<file path="config.mk">
export PLATFORM = ihp-sg13g2
export DESIGN_NAME = irq_controller
export DESIGN_NICKNAME = d
export VERILOG_FILES = /design/src/rtl/irq_pkg.sv /design/src/rtl/irq_prio_encoder.sv /design/src/rtl/irq_controller.sv
export SDC_FILE = /design/constraint.sdc
export NUM_CORES = 1
export LEC_CHECK = 0
export ABC_CLOCK_PERIOD_IN_PS = 1200
export BUFFER_PORTS_ARGS = -buffer_cell sg13g2_buf_4
export CORE_ASPECT_RATIO = 1.75
export CORE_MARGIN = 25
export CORE_UTILIZATION = 35
export DETAILED_ROUTE_END_ITERATION = 7
export PLACE_DENSITY_LB_ADDON = 0.25
export SYNTH_ARGS = -nofsm -noshare
export SYNTH_HDL_FRONTEND = slang
export SYNTH_SLANG_ARGS = --single-unit
</file>
<file path="constraint.sdc">
create_clock -name clk -period 1.2 [get_ports clk]
set_clock_uncertainty 0.15 [all_clocks]
set_input_delay 0.06 -clock clk [delete_from_list [all_inputs] [get_ports clk]]
set_output_delay 0.06 -clock clk [all_outputs]
set_load 0.02 [all_outputs]
</file>
<file path="src/rtl/irq_pkg.sv">
// Shared types and helpers for the programmable interrupt controller:
// FSM states, register offsets and the fixed-priority encoder function.
package irq_pkg;

  typedef enum logic [1:0] {
    IDLE,
    REQ,
    SERVICE
  } irq_state_t;

  localparam logic [1:0] REG_PEND = 2'd0;
  localparam logic [1:0] REG_MASK = 2'd1;
  localparam logic [1:0] REG_EOI  = 2'd2;
  localparam logic [1:0] REG_ISR  = 2'd3;

  typedef struct packed {
    logic       valid;
    logic [2:0] idx;
  } prio_t;

  // Lowest set bit wins: scanning downward lets the last hit be the lowest index.
  function automatic prio_t prio_enc(input logic [7:0] req);
    prio_t r;
    r = '0;
    for (int i = 7; i >= 0; i--) begin
      if (req[i]) begin
        r.valid = 1'b1;
        r.idx   = 3'(i);
      end
    end
    return r;
  endfunction

endpackage

</file>
<file path="src/rtl/irq_prio_encoder.sv">
// Combinational fixed-priority encoder (bit 0 highest), WIDTH up to 8.
// Returns the winning index and whether any request is present.
module irq_prio_encoder
  import irq_pkg::*;
#(
  parameter int WIDTH = 8
) (
  input  logic [WIDTH-1:0] req_i,
  output logic [2:0]       idx_o,
  output logic             valid_o
);

  logic [7:0] req_ext;
  prio_t      enc;

  assign req_ext = 8'(req_i);
  assign enc     = prio_enc(req_ext);
  assign idx_o   = enc.idx;
  assign valid_o = enc.valid;

endmodule

</file>
<file path="src/rtl/irq_controller.sv">
// Memory-mapped interrupt controller: edge-captured pending bits, mask,
// fixed-priority arbitration, vectored intack, per-device ack and EOI.
module irq_controller
  import irq_pkg::*;
#(
  parameter int          NUM_IRQ      = 8,
  parameter logic [11:0] BASE_ADDR    = 12'h0f8,
  parameter logic [15:0] SPURIOUS_VEC = 16'h000f
) (
  input  logic               clk,
  input  logic               rst_n,
  input  logic [NUM_IRQ-1:0] irq_i,
  input  logic [11:0]        address,
  input  logic [15:0]        data_out,
  input  logic               memwt,
  input  logic               intack,
  output logic               INT,
  output logic [15:0]        rd_data,
  output logic               rd_sel,
  output logic [NUM_IRQ-1:0] irq_ack_o
);

  irq_state_t         state_q, state_d;
  logic [NUM_IRQ-1:0] pend_q, pend_d;
  logic [NUM_IRQ-1:0] mask_q, mask_d;
  logic [NUM_IRQ-1:0] isr_q, isr_d;
  logic [NUM_IRQ-1:0] irq_prev_q;
  logic [NUM_IRQ-1:0] ack_q, ack_d;

  logic [11:0]        offset;
  logic               in_win;
  logic [1:0]         reg_sel;
  logic               wr_en;
  logic [NUM_IRQ-1:0] irq_edge;
  logic [NUM_IRQ-1:0] eligible;
  logic [NUM_IRQ-1:0] win_oh;
  logic [NUM_IRQ-1:0] pend_clr;
  logic [2:0]         win_idx;
  logic               win_valid;
  logic               accept;
  logic               unused_data;

  // Wrapping subtraction makes any address below the base land far outside.
  assign offset   = address - BASE_ADDR;
  assign in_win   = (offset[11:2] == 10'd0);
  assign reg_sel  = offset[1:0];
  assign wr_en    = memwt & in_win;
  assign irq_edge = irq_i & ~irq_prev_q;
  assign eligible = pend_q & ~mask_q;

  irq_prio_encoder #(.WIDTH(NUM_IRQ)) u_enc (
    .req_i   (eligible),
    .idx_o   (win_idx),
    .valid_o (win_valid)
  );

  assign win_oh      = NUM_IRQ'(1) << win_idx;
  assign accept      = (state_q == REQ) & win_valid & intack;
  assign unused_data = ^data_out[15:NUM_IRQ];

  // NOTE: every always_comb output gets a default first so no path infers a latch.
  always_comb begin
    state_d  = state_q;
    isr_d    = isr_q;
    pend_clr = '0;
    if (wr_en && reg_sel == REG_PEND) pend_clr = data_out[NUM_IRQ-1:0];
    if (accept)                       pend_clr = pend_clr | win_oh;
    // A new edge always survives a same-cycle clear.
    pend_d = (pend_q & ~pend_clr) | irq_edge;
    mask_d = (wr_en && reg_sel == REG_MASK) ? data_out[NUM_IRQ-1:0] : mask_q;
    ack_d  = accept ? win_oh : '0;

    unique case (state_q)
      IDLE: if (win_valid) state_d = REQ;
      REQ: begin
        if (!win_valid) begin
          state_d = IDLE;
        end else if (intack) begin
          state_d = SERVICE;
          isr_d   = win_oh;
        end
      end
      SERVICE: begin
        if (wr_en && reg_sel == REG_EOI) begin
          state_d = IDLE;
          isr_d   = '0;
        end
      end
      default: state_d = IDLE;
    endcase
  end

  // NOTE: state registers use non-blocking assignments so all flops update together.
  always_ff @(posedge clk or negedge rst_n) begin
    if (!rst_n) begin
      state_q    <= IDLE;
      pend_q     <= '0;
      mask_q     <= '1;
      isr_q      <= '0;
      irq_prev_q <= '0;
      ack_q      <= '0;
    end else begin
      state_q    <= state_d;
      pend_q     <= pend_d;
      mask_q     <= mask_d;
      isr_q      <= isr_d;
      irq_prev_q <= irq_i;
      ack_q      <= ack_d;
    end
  end

  // Gated by the live eligible set so a mask or clear drops INT right away.
  assign INT       = (state_q == REQ) & win_valid;
  assign irq_ack_o = ack_q;
  assign rd_sel    = intack | in_win;

  always_comb begin
    rd_data = '0;
    if (intack) begin
      rd_data = accept ? {13'd0, win_idx} : SPURIOUS_VEC;
    end else if (in_win) begin
      unique case (reg_sel)
        REG_PEND: rd_data = 16'(pend_q);
        REG_MASK: rd_data = 16'(mask_q);
        REG_ISR:  rd_data = 16'(isr_q);
        default:  rd_data = '0;
      endcase
    end
  end

endmodule

</file>
Word level (Yosys, flattened, before mapping)
Cells that the tools add are included.

word-level totals
  register bits = 42
  word-level logic and storage cells = 63

operators by class
  $add $sub $neg = 1
  multiplexer cells = 24
  eq/ne operators = 10
  bitwise logic cells = 12
  reductions and logical operators = 9
  shift-type cells = 1

operators by type and width
  kind                     count
  $mux W8                  8
  $mux W4                  9
  $and A8 B8 Y8            3
  $not A8 Y8               3
  $pmux W8 S3              1
  $or A8 B8 Y8             2
  $pmux W8 S2              1
  $sub A12 B8 Y12 const B  1
  $logic_not A10 Y1        1
  $mux W2                  4
  $shl A1 B3 Y8 const A    1
  $eq A2 B2 Y1 const B     3
  $pmux W2 S3              1
  $eq A2 B1 Y1 const B     2
  $logic_not A2 Y1         2
  $ne A2 B1 Y1 const B     2
  $ne A2 B2 Y1 const B     2
  $reduce_and A4 Y1        1
  $and A1 B1 Y1            3
  $logic_and A1 B1 Y1      3
  $ne A3 B3 Y1 const B     1
  $reduce_and A3 Y1        1
  $reduce_bool A2 Y1       1
  $or A1 B1 Y1             1

Depth between registers and ports, before layout
Gate-level depths: netlist (run 1).

  word-level depth = 16
  depth in mapped cells = 7

Hierarchy
Synthesis (run 1) repeated with hierarchy kept, for this count alone.

unflattened totals
  cell total of the unflattened synthesis = 230
  area, all modules = 3842.3 µm²

by module, submodules not included
  module            times used  cells an instance  area an instance (µm²)
  irq_controller    1           214                3688.1
  irq_prio_encoder  1           16                 154.2

Worst setup path after synthesis (run 1)
Ideal clock, no wire load.

  path kind = register -> register
  from = register pend_q[0]
  to = register pend_q[7]
  cell stages (with the launch flop) = 6
  buffers on the path = 0
  period minus slack after synthesis = 1.175 ns
  library setup time = 0.119 ns
  setup slack = 0.025 ns
  arrival time = 0.906 ns
  data required time = 0.931 ns
  path through = dfrbpq_1 -> a22oi_1 -> nand3_1 -> nor4_2 -> a21oi_1 -> a21o_1

between the ends
  cells in the longest elaborated chain, start to end = 8
  elaborated cells between the ends (all ways) = 10
  classes of those cells = 1 x shift; 2 x mux; 7 x bitwise

ends and longest elaborated chain
  item                                            RTL line                                    text
  start, declared                                 irq_controller.sv:24                        logic [NUM_IRQ-1:0] pend_q, pend_d;
  start signal, assigned                          irq_controller.sv:104                       pend_q <= pend_d;
  $and A8 B8 Y8 *                                 irq_controller.sv:49                        assign eligible = pend_q & ~mask_q;
  $mux W4 *                                       irq_pkg.sv:26                               if (req[i]) begin
  $shl A1 B3 Y8 or $and A1 B1 Y1 (tied branches)  irq_controller.sv:57, irq_controller.sv:58
  $or A8 B8 Y8 or $and A1 B1 Y1 (tied branches)   irq_controller.sv:67, irq_controller.sv:58
  $mux W8 *                                       irq_controller.sv:67                        if (accept) pend_clr = pend_clr | win_oh;
  $not A8 Y8 *                                    irq_controller.sv:69                        pend_d = (pend_q & ~pend_clr) | irq_edge;
  $and A8 B8 Y8 *                                 irq_controller.sv:69
  $or A8 B8 Y8 *                                  irq_controller.sv:69
  net pend_d[7]                                   irq_controller.sv:24

The timed path passes the listed nets; every way through them passes the cells marked *.
A chain may end at the register's enable or synchronous reset.

Worst setup path after layout (run 1)
  from = register pend_q[3]
  to = output rd_data[0]

between the ends
  cells in the longest elaborated chain, start to end = 9

ends and longest elaborated chain
  item                         RTL line               text
  $and A8 B8 Y8 *              irq_controller.sv:49
  $mux W4 * (4 in series)      irq_pkg.sv:26
  $and A1 B1 Y1 (2 in series)  irq_controller.sv:58   assign accept = (state_q == REQ) & win_valid & intack;
  $mux W4 *                    irq_controller.sv:120  rd_data = accept ? {13'd0, win_idx} : SPURIOUS_VEC;
  $mux W8 *                    irq_controller.sv:119  if (intack) begin
  end, declared                irq_controller.sv:18   output logic [15:0] rd_data,

Mark *: on every way between the ends. The rest lies on a longest branch, timed or not.

==> results.md, run 1 <==
- N_diodes: 0
- Flops & latches, synth: 42
- Starting Density: 35.7%
- Die ar.: 23,200 µm²
- Critical Path Fanout Max: 4
- Max-fanout violation count: 0
- DR iter-0 viols: 91
- Die Span X: 126 µm
- Drt first pass iters: 4
- Minimum clock period: 1.34 ns
- Synthesis Warnings: 1
- RD Place Congestion: 0.528
- Total core area: 10,000 µm²
- CTS max path bufs: 2
- CP Capture Type: primary output
- Cell Area, Synth: 3580 µm²
- Final Slew Violations: 0
- Tightest Pin Transition: 0.251 ns
- Initial antenna violation count: 0
- Startpoint types: register
- Routed Antenna Nets: 0
- Clock transition at path regs: 0.04 ns
- Largest net degree at the start of global routing: 9
- Syn Area/Cell: 17.1 µm²
- Port Buffers: 49
- FP Rows: 35
- Setup TNS: -1.51 ns
- I/O pin count: 66
- Metal2 WL: 5000 µm
- Worst relative slew slack: 90.0%
- Worst setup margin: -0.145 ns
- Final Cycle Share: 112%
- Crit path buf inv count: 2
- Hold Crit Class: in2reg
- DR WL Metal3: 3360 µm
- Leading cell type in the layout, fill and taps excluded: buf_1
- Top layer in use: Metal4
- Vias in the first global route: 1,963
- Unique cell type count in the Yosys netlist: 25
- Synth-to-layout area growth: 52.6%
- Crit-path cells: and2_1 -> buf_1 -> o21ai_1 -> o21ai_1 -> o21ai_1 -> o21ai_1 -> buf_4
- Total CTS buffers: 9
- Gr usage total: 5.31%
- Worst path slowest cell: dfrbpq_2
- Crit path arrival time: 1.13 ns
- Leading cell types in the layout, fill and taps excluded: buf_1, buf_4, o21ai_1
- DRC viols: 0
- Power Dens Cells: 492 nW/µm²
- Post-Route WL: 8810 µm
- Half-perimeter wire length after placement: 6790 µm
- Final setup fails: 20
- Wire length on Metal4: 444 µm
- # Max-Cap Violations: 0
- Worst-Skew Late Latency: 0.23 ns
- GR Overflow Total: 0
- Final net count: 403
- Critical path class: reg2out
- Total power: 2.69 mW
- Status: complete, but fails checks
- CTS tree: done
- Cell mode on critical path: o21ai_1
- FMAX: 744 MHz
- RSZ-0062 raised after global routing: yes
- Seq/Total Area, Yosys: 57.5%
- Vias post-DR: 2,022
- First-pass GRT wire length: 13,100 µm
- CTS sink cnt: 42
- Pleak: 320 nW
- Root Buffer: buf_4
- Tap Cells: 0
- Slowest stage delay, CP: 0.20 ns
- H-tree Lvls: 3
- Die Height: 184 µm
- WP data required: 0.99 ns
- Max IR drop VDD: 4.97 mV
- Endpoints failing hold: 0
- Mapped Cells: 209
- Share of layout cells above drive strength 1: 27.8%
- CP top delay family: compound AO/OA/AOI/OAI gates
- Routed length per instance: 24.0 µm
- Via density: 5.51
- Violated checks: negative setup slack
per-stage QoR:
| step | cells | hold slack, ns | setup WS [ns] | instance area [µm²] | util, % |
|---|---|---|---|---|---|
| after floorplan | 216 | -0.0578 | 0.0248 | 3630 | - |
| after global placement | 313 | 0.00536 | -0.0484 | 4730 | 47.1 |
| after detailed placement | 313 | 0.00561 | -0.104 | 4730 | 47.1 |
| after CTS | 364 | 0.000557 | -0.166 | 5400 | 53.8 |
| after global routing | 367 | 0.00554 | -0.260 | 5460 | 54.4 |
| final | 367 | 0.0189 | -0.145 | 5460 | 54.4 |
per-layer routing:
layer   vias up  global-route usage, %
Metal1     1062                      -
Metal2      888                   14.6
Metal3       72                   7.25
Metal4        0                  0.240
Metal5        -                      0
Yosys cell counts:
cell type  instances  area share, %
nor3_1             2           0.51
tielo              1           0.20
nand3_1            2           0.51
a21oi_1            7            1.8
buf_1             11            2.2
nor2_2             3           0.91
nand2b_1           7            1.8
inv_1              6           0.91
a21o_1             9            3.2
o21ai_1           36            9.1
a221oi_1           1           0.41
nor2_1            10            2.0
or2_1              4            1.0
nand2b_2           1           0.41
nand2_1           25            5.1
nor4_2             1           0.61
buf_2              2           0.51
nand4_1            3           0.91
and4_1             2           0.81
and2_1             5            1.3
nand3b_1           3            1.1
nor2b_1           12            3.0
dfrbpq_1          42             57
nor4_1             1           0.30
a22oi_1           13            3.9
area by class of cell:
type                            instances  area [µm²]
Clock buffer                            9         131
Clock inverter                          6        32.7
Fill cell                             586        4570
Inverter                                6        34.5
Multi-Input combinational cell        147        1440
Sequential cell                        42        2070
Tie cell                                8        58.1
Timing Repair Buffer                  149        1690
repair_timing:
item / in CTS / in global routing
gates resized for setup: 17 / 10
endpoints found under the setup margin: 23 / 31
hold buffers: 21 / 0
endpoints found under the hold margin: 30 / 0
pin swaps: 21 / 4
setup buffers: 15 / 3
flip-flops by register name (all words and copies together), names as in the netlist:
| signal | count |
|---|---|
| pend_q | 8 |
| irq_prev_q | 8 |
| isr_q | 8 |
| irq_ack_o | 8 |
| state_q | 2 |
| mask_q | 8 |
kinds of logic after synthesis:
group,count (synthesis),synth area share (%)
AOI/OAI and AO/OA,66,18.4
buffers and inverters,19,3.65
DFF,42,57.5
other,1,0.203
and+or+nand+nor,81,20.2
power by group:
| group | internal, mW | switching [mW] | total, mW |
|---|---|---|---|
| sequential | 1.85 | 0.00262 | 1.85 |
| combinational | 0.125 | 0.0935 | 0.219 |
| clock | 0.290 | 0.322 | 0.612 |
final timing paths:
| check | cells past startpoint | endpoint | start | slack, ns |
|---|---|---|---|---|
| min reg2reg | 2 | pend_q[4]$_DFF_PN0_ | irq_prev_q[4]$_DFF_PN0_ | 0.15 |
| max | 7 | rd_data[0] | pend_q[3]$_DFF_PN0_ | -0.14 |
| min | 4 | state_q[1]$_DFFE_PN0P_ | address[1] | 0.02 |
| max in group asynchronous | 4 | mask_q[0]$_DFFE_PN1P_ | rst_n | 0.30 |
| max reg2reg | 9 | pend_q[2]$_DFF_PN0_ | mask_q[1]$_DFFE_PN1P_ | -0.11 |
| min in group asynchronous | 2 | irq_ack_o[4]$_DFF_PN0_ | rst_n | 0.26 |
worst min-delay path: stages:
cell and delay, ns:
buf_4 0.08, nand3b_1 0.06, nor2_1 0.04, o21ai_1 0.09
(Power assumes the default switching activity.)
==> run 2: changes to the inputs <==
--- a/config.mk
+++ b/config.mk
@@ -12,6 +12,7 @@
 export CORE_UTILIZATION = 35
 export DETAILED_ROUTE_END_ITERATION = 7
 export PLACE_DENSITY_LB_ADDON = 0.25
+export SKIP_CTS_REPAIR_TIMING = 1
 export SYNTH_ARGS = -nofsm -noshare
 export SYNTH_HDL_FRONTEND = slang
 export SYNTH_SLANG_ARGS = --single-unit
==> run 2 against run 1 <==
  * The run still ends with negative setup slack unresolved
  * Via count decreased by 2.0%
  * Non-clock buffer count decreased by 9
  * First-iteration DRC count decreased by 7.7%
  * Combinational power fell by 3%
==> results.md, run 2 (synthesis results as in run 1) <==
- Status: complete, but fails checks
- Violated checks: negative setup slack
- Gr usage total: 5.01% (-0.29 points)
- Endpoints failing hold: 0 (unchanged)
- Final net count: 394 (-2.2%)
- Total CTS buffers: 9 (unchanged)
- Power Dens Cells: 498 nW/µm² (+1.2%)
- FMAX: 731 MHz (-1.7%)
- CTS max path bufs: 2 (unchanged)
- Worst-Skew Late Latency: 0.23 ns (about the same)
- Max IR drop VDD: 5.02 mV (+1.1%)
- Hold Path Depth: 4 (unchanged)
- Synth-to-layout area growth: 50.3%
- Final Cycle Share: 114% (+2.0 points)
- Final setup fails: 18 (-10%)
- Post-Route WL: 8560 µm (-2.7%)
- Final std cell area, no fill: 5380 µm² (-1.5%)
- Port Buffers: 49 (unchanged)
- Die Span X: 126 µm (unchanged)
- Final core occ: 53.6% (-0.81 points)
- Root Buffer: buf_4
- Total power: 2.68 mW (-0.31%)
- First-pass GRT wire length: 12,300 µm (-6.3%)
- Die ar.: 23,200 µm² (unchanged)
- Share of layout cells above drive strength 1: 27.4% (-0.42 points)
- N_diodes: 0 (unchanged)
- I/O pin count: 66 (unchanged)
- Setup TNS: -0.996 ns (+0.512 ns)
- Worst setup margin: -0.169 ns (-0.0239 ns)
- Largest net degree at the start of global routing: 9 (unchanged)
- Leading cell type in the layout, fill and taps excluded: buf_4
- Minimum clock period: 1.37 ns (+0.0239 ns)
- Routed Antenna Nets: 0 (unchanged)
- Critical Path Fanout Max: 3 (-1)
- Pre-CTS WS: -0.104 ns (unchanged)
- Initial antenna violation count: 0 (unchanged)
- RD Place Congestion: 0.528 (unchanged)
- Final hold slack: 0.0157 ns (-0.00326 ns)
- Vias post-DR: 1,981 (-2.0%)
- DR iter-0 viols: 84 (-7.7%)
- Placement Cell Area: 4730 µm² (unchanged)
- Leading cell types in the layout, fill and taps excluded: buf_4, buf_1, o21ai_1
- CTS tree: done
- Crit path arrival time: 1.16 ns (+0.03 ns)
- Vias in the first global route: 1,827 (-6.9%)
- Total core area: 10,000 µm² (unchanged)
- Startpoint types: register
- Metal3 Usage GRT: 7.18% (-0.077 points)
- Half-perimeter wire length after placement: 6790 µm (unchanged)
- Routed length per instance: 23.9 µm (-0.30%)
- Clock transition at path regs: 0.04 ns (about the same)
- Via density: 5.53 (+0.44%)
- CP Capture Type: primary output
- DRC viols: 0 (unchanged)
- Hold Crit Class: in2reg
- Final Slew Violations: 0 (unchanged)
- Die Height: 184 µm (unchanged)
- Busiest layer in global routing: Metal2
- Tap Cells: 0 (unchanged)
- Starting Density: 35.7% (unchanged)
- GR Overflow Total: 0 (unchanged)
- CTS sink cnt: 42 (unchanged)
- Reg2reg path depth: 7 (-2)
- Pleak: 323 nW (+1.0%)
- FP Rows: 35 (unchanged)
- Fin cells: 358 (-2.5%)
- Max-fanout violation count: 0 (unchanged)
- Drt first pass iters: 4 (unchanged)
- Critical path class: reg2out
- RSZ-0062 raised after global routing: yes
- Tightest Pin Transition: 0.231 ns (-0.0202 ns)
- GR Util Metal4: 0.240% (unchanged)
- Metal2 Usage GRT: 13.4% (-1.2 points)
- # placed instances: 313 (unchanged)
- Worst relative slew slack: 90.8% (+0.81 points)
- # Max-Cap Violations: 0 (unchanged)
- WP data required: 0.99 ns (about the same)
- H-tree Lvls: 3 (unchanged)
run 2: area by class of cell:
cell class | count | area (µm²)
Clock inverter | 6 | 32.7
Clock buffer | 9 | 131
Timing Repair Buffer | 140 | 1630
Tie cell | 8 | 58.1
Multi-Input combinational cell | 147 | 1430
Inverter | 6 | 34.5
Sequential cell | 42 | 2070
Fill cell | 592 | 4650
run 2: worst paths after layout:
| path | from | endpoint | slack [ns] |
|---|---|---|---|
| hold reg to reg | irq_prev_q[4]$_DFF_PN0_ | pend_q[4]$_DFF_PN0_ | 0.15 |
| hold / removal | address[1] | state_q[1]$_DFFE_PN0P_ | 0.02 |
| min in group asynchronous | rst_n | irq_ack_o[4]$_DFF_PN0_ | 0.26 |
| setup reg to reg | pend_q[0]$_DFF_PN0_ | pend_q[7]$_DFF_PN0_ | -0.04 |
| max in group asynchronous | rst_n | mask_q[0]$_DFFE_PN1P_ | 0.30 |
| setup / recovery | mask_q[5]$_DFFE_PN1P_ | rd_data[0] | -0.17 |
run 2: worst max-delay path: stages, from the launching register on:
cell	delay, ns
dfrbpq_1	0.20
a22oi_1	0.16
nand4_1	0.15
buf_1	0.12
nand2_2	0.04
o21ai_1	0.06
o21ai_1	0.06
buf_4	0.14
run 2: where the power goes:
part | switching (mW) | internal, mW
logic | 0.0917 | 0.121
registers | 0.00266 | 1.85
clock network | 0.319 | 0.290
run 2: layer usage:
layer	wire length, µm	vias up
Metal5	0	-
Metal4	496	0
Metal3	3350	62
Metal2	4720	874
Metal1	-	1045
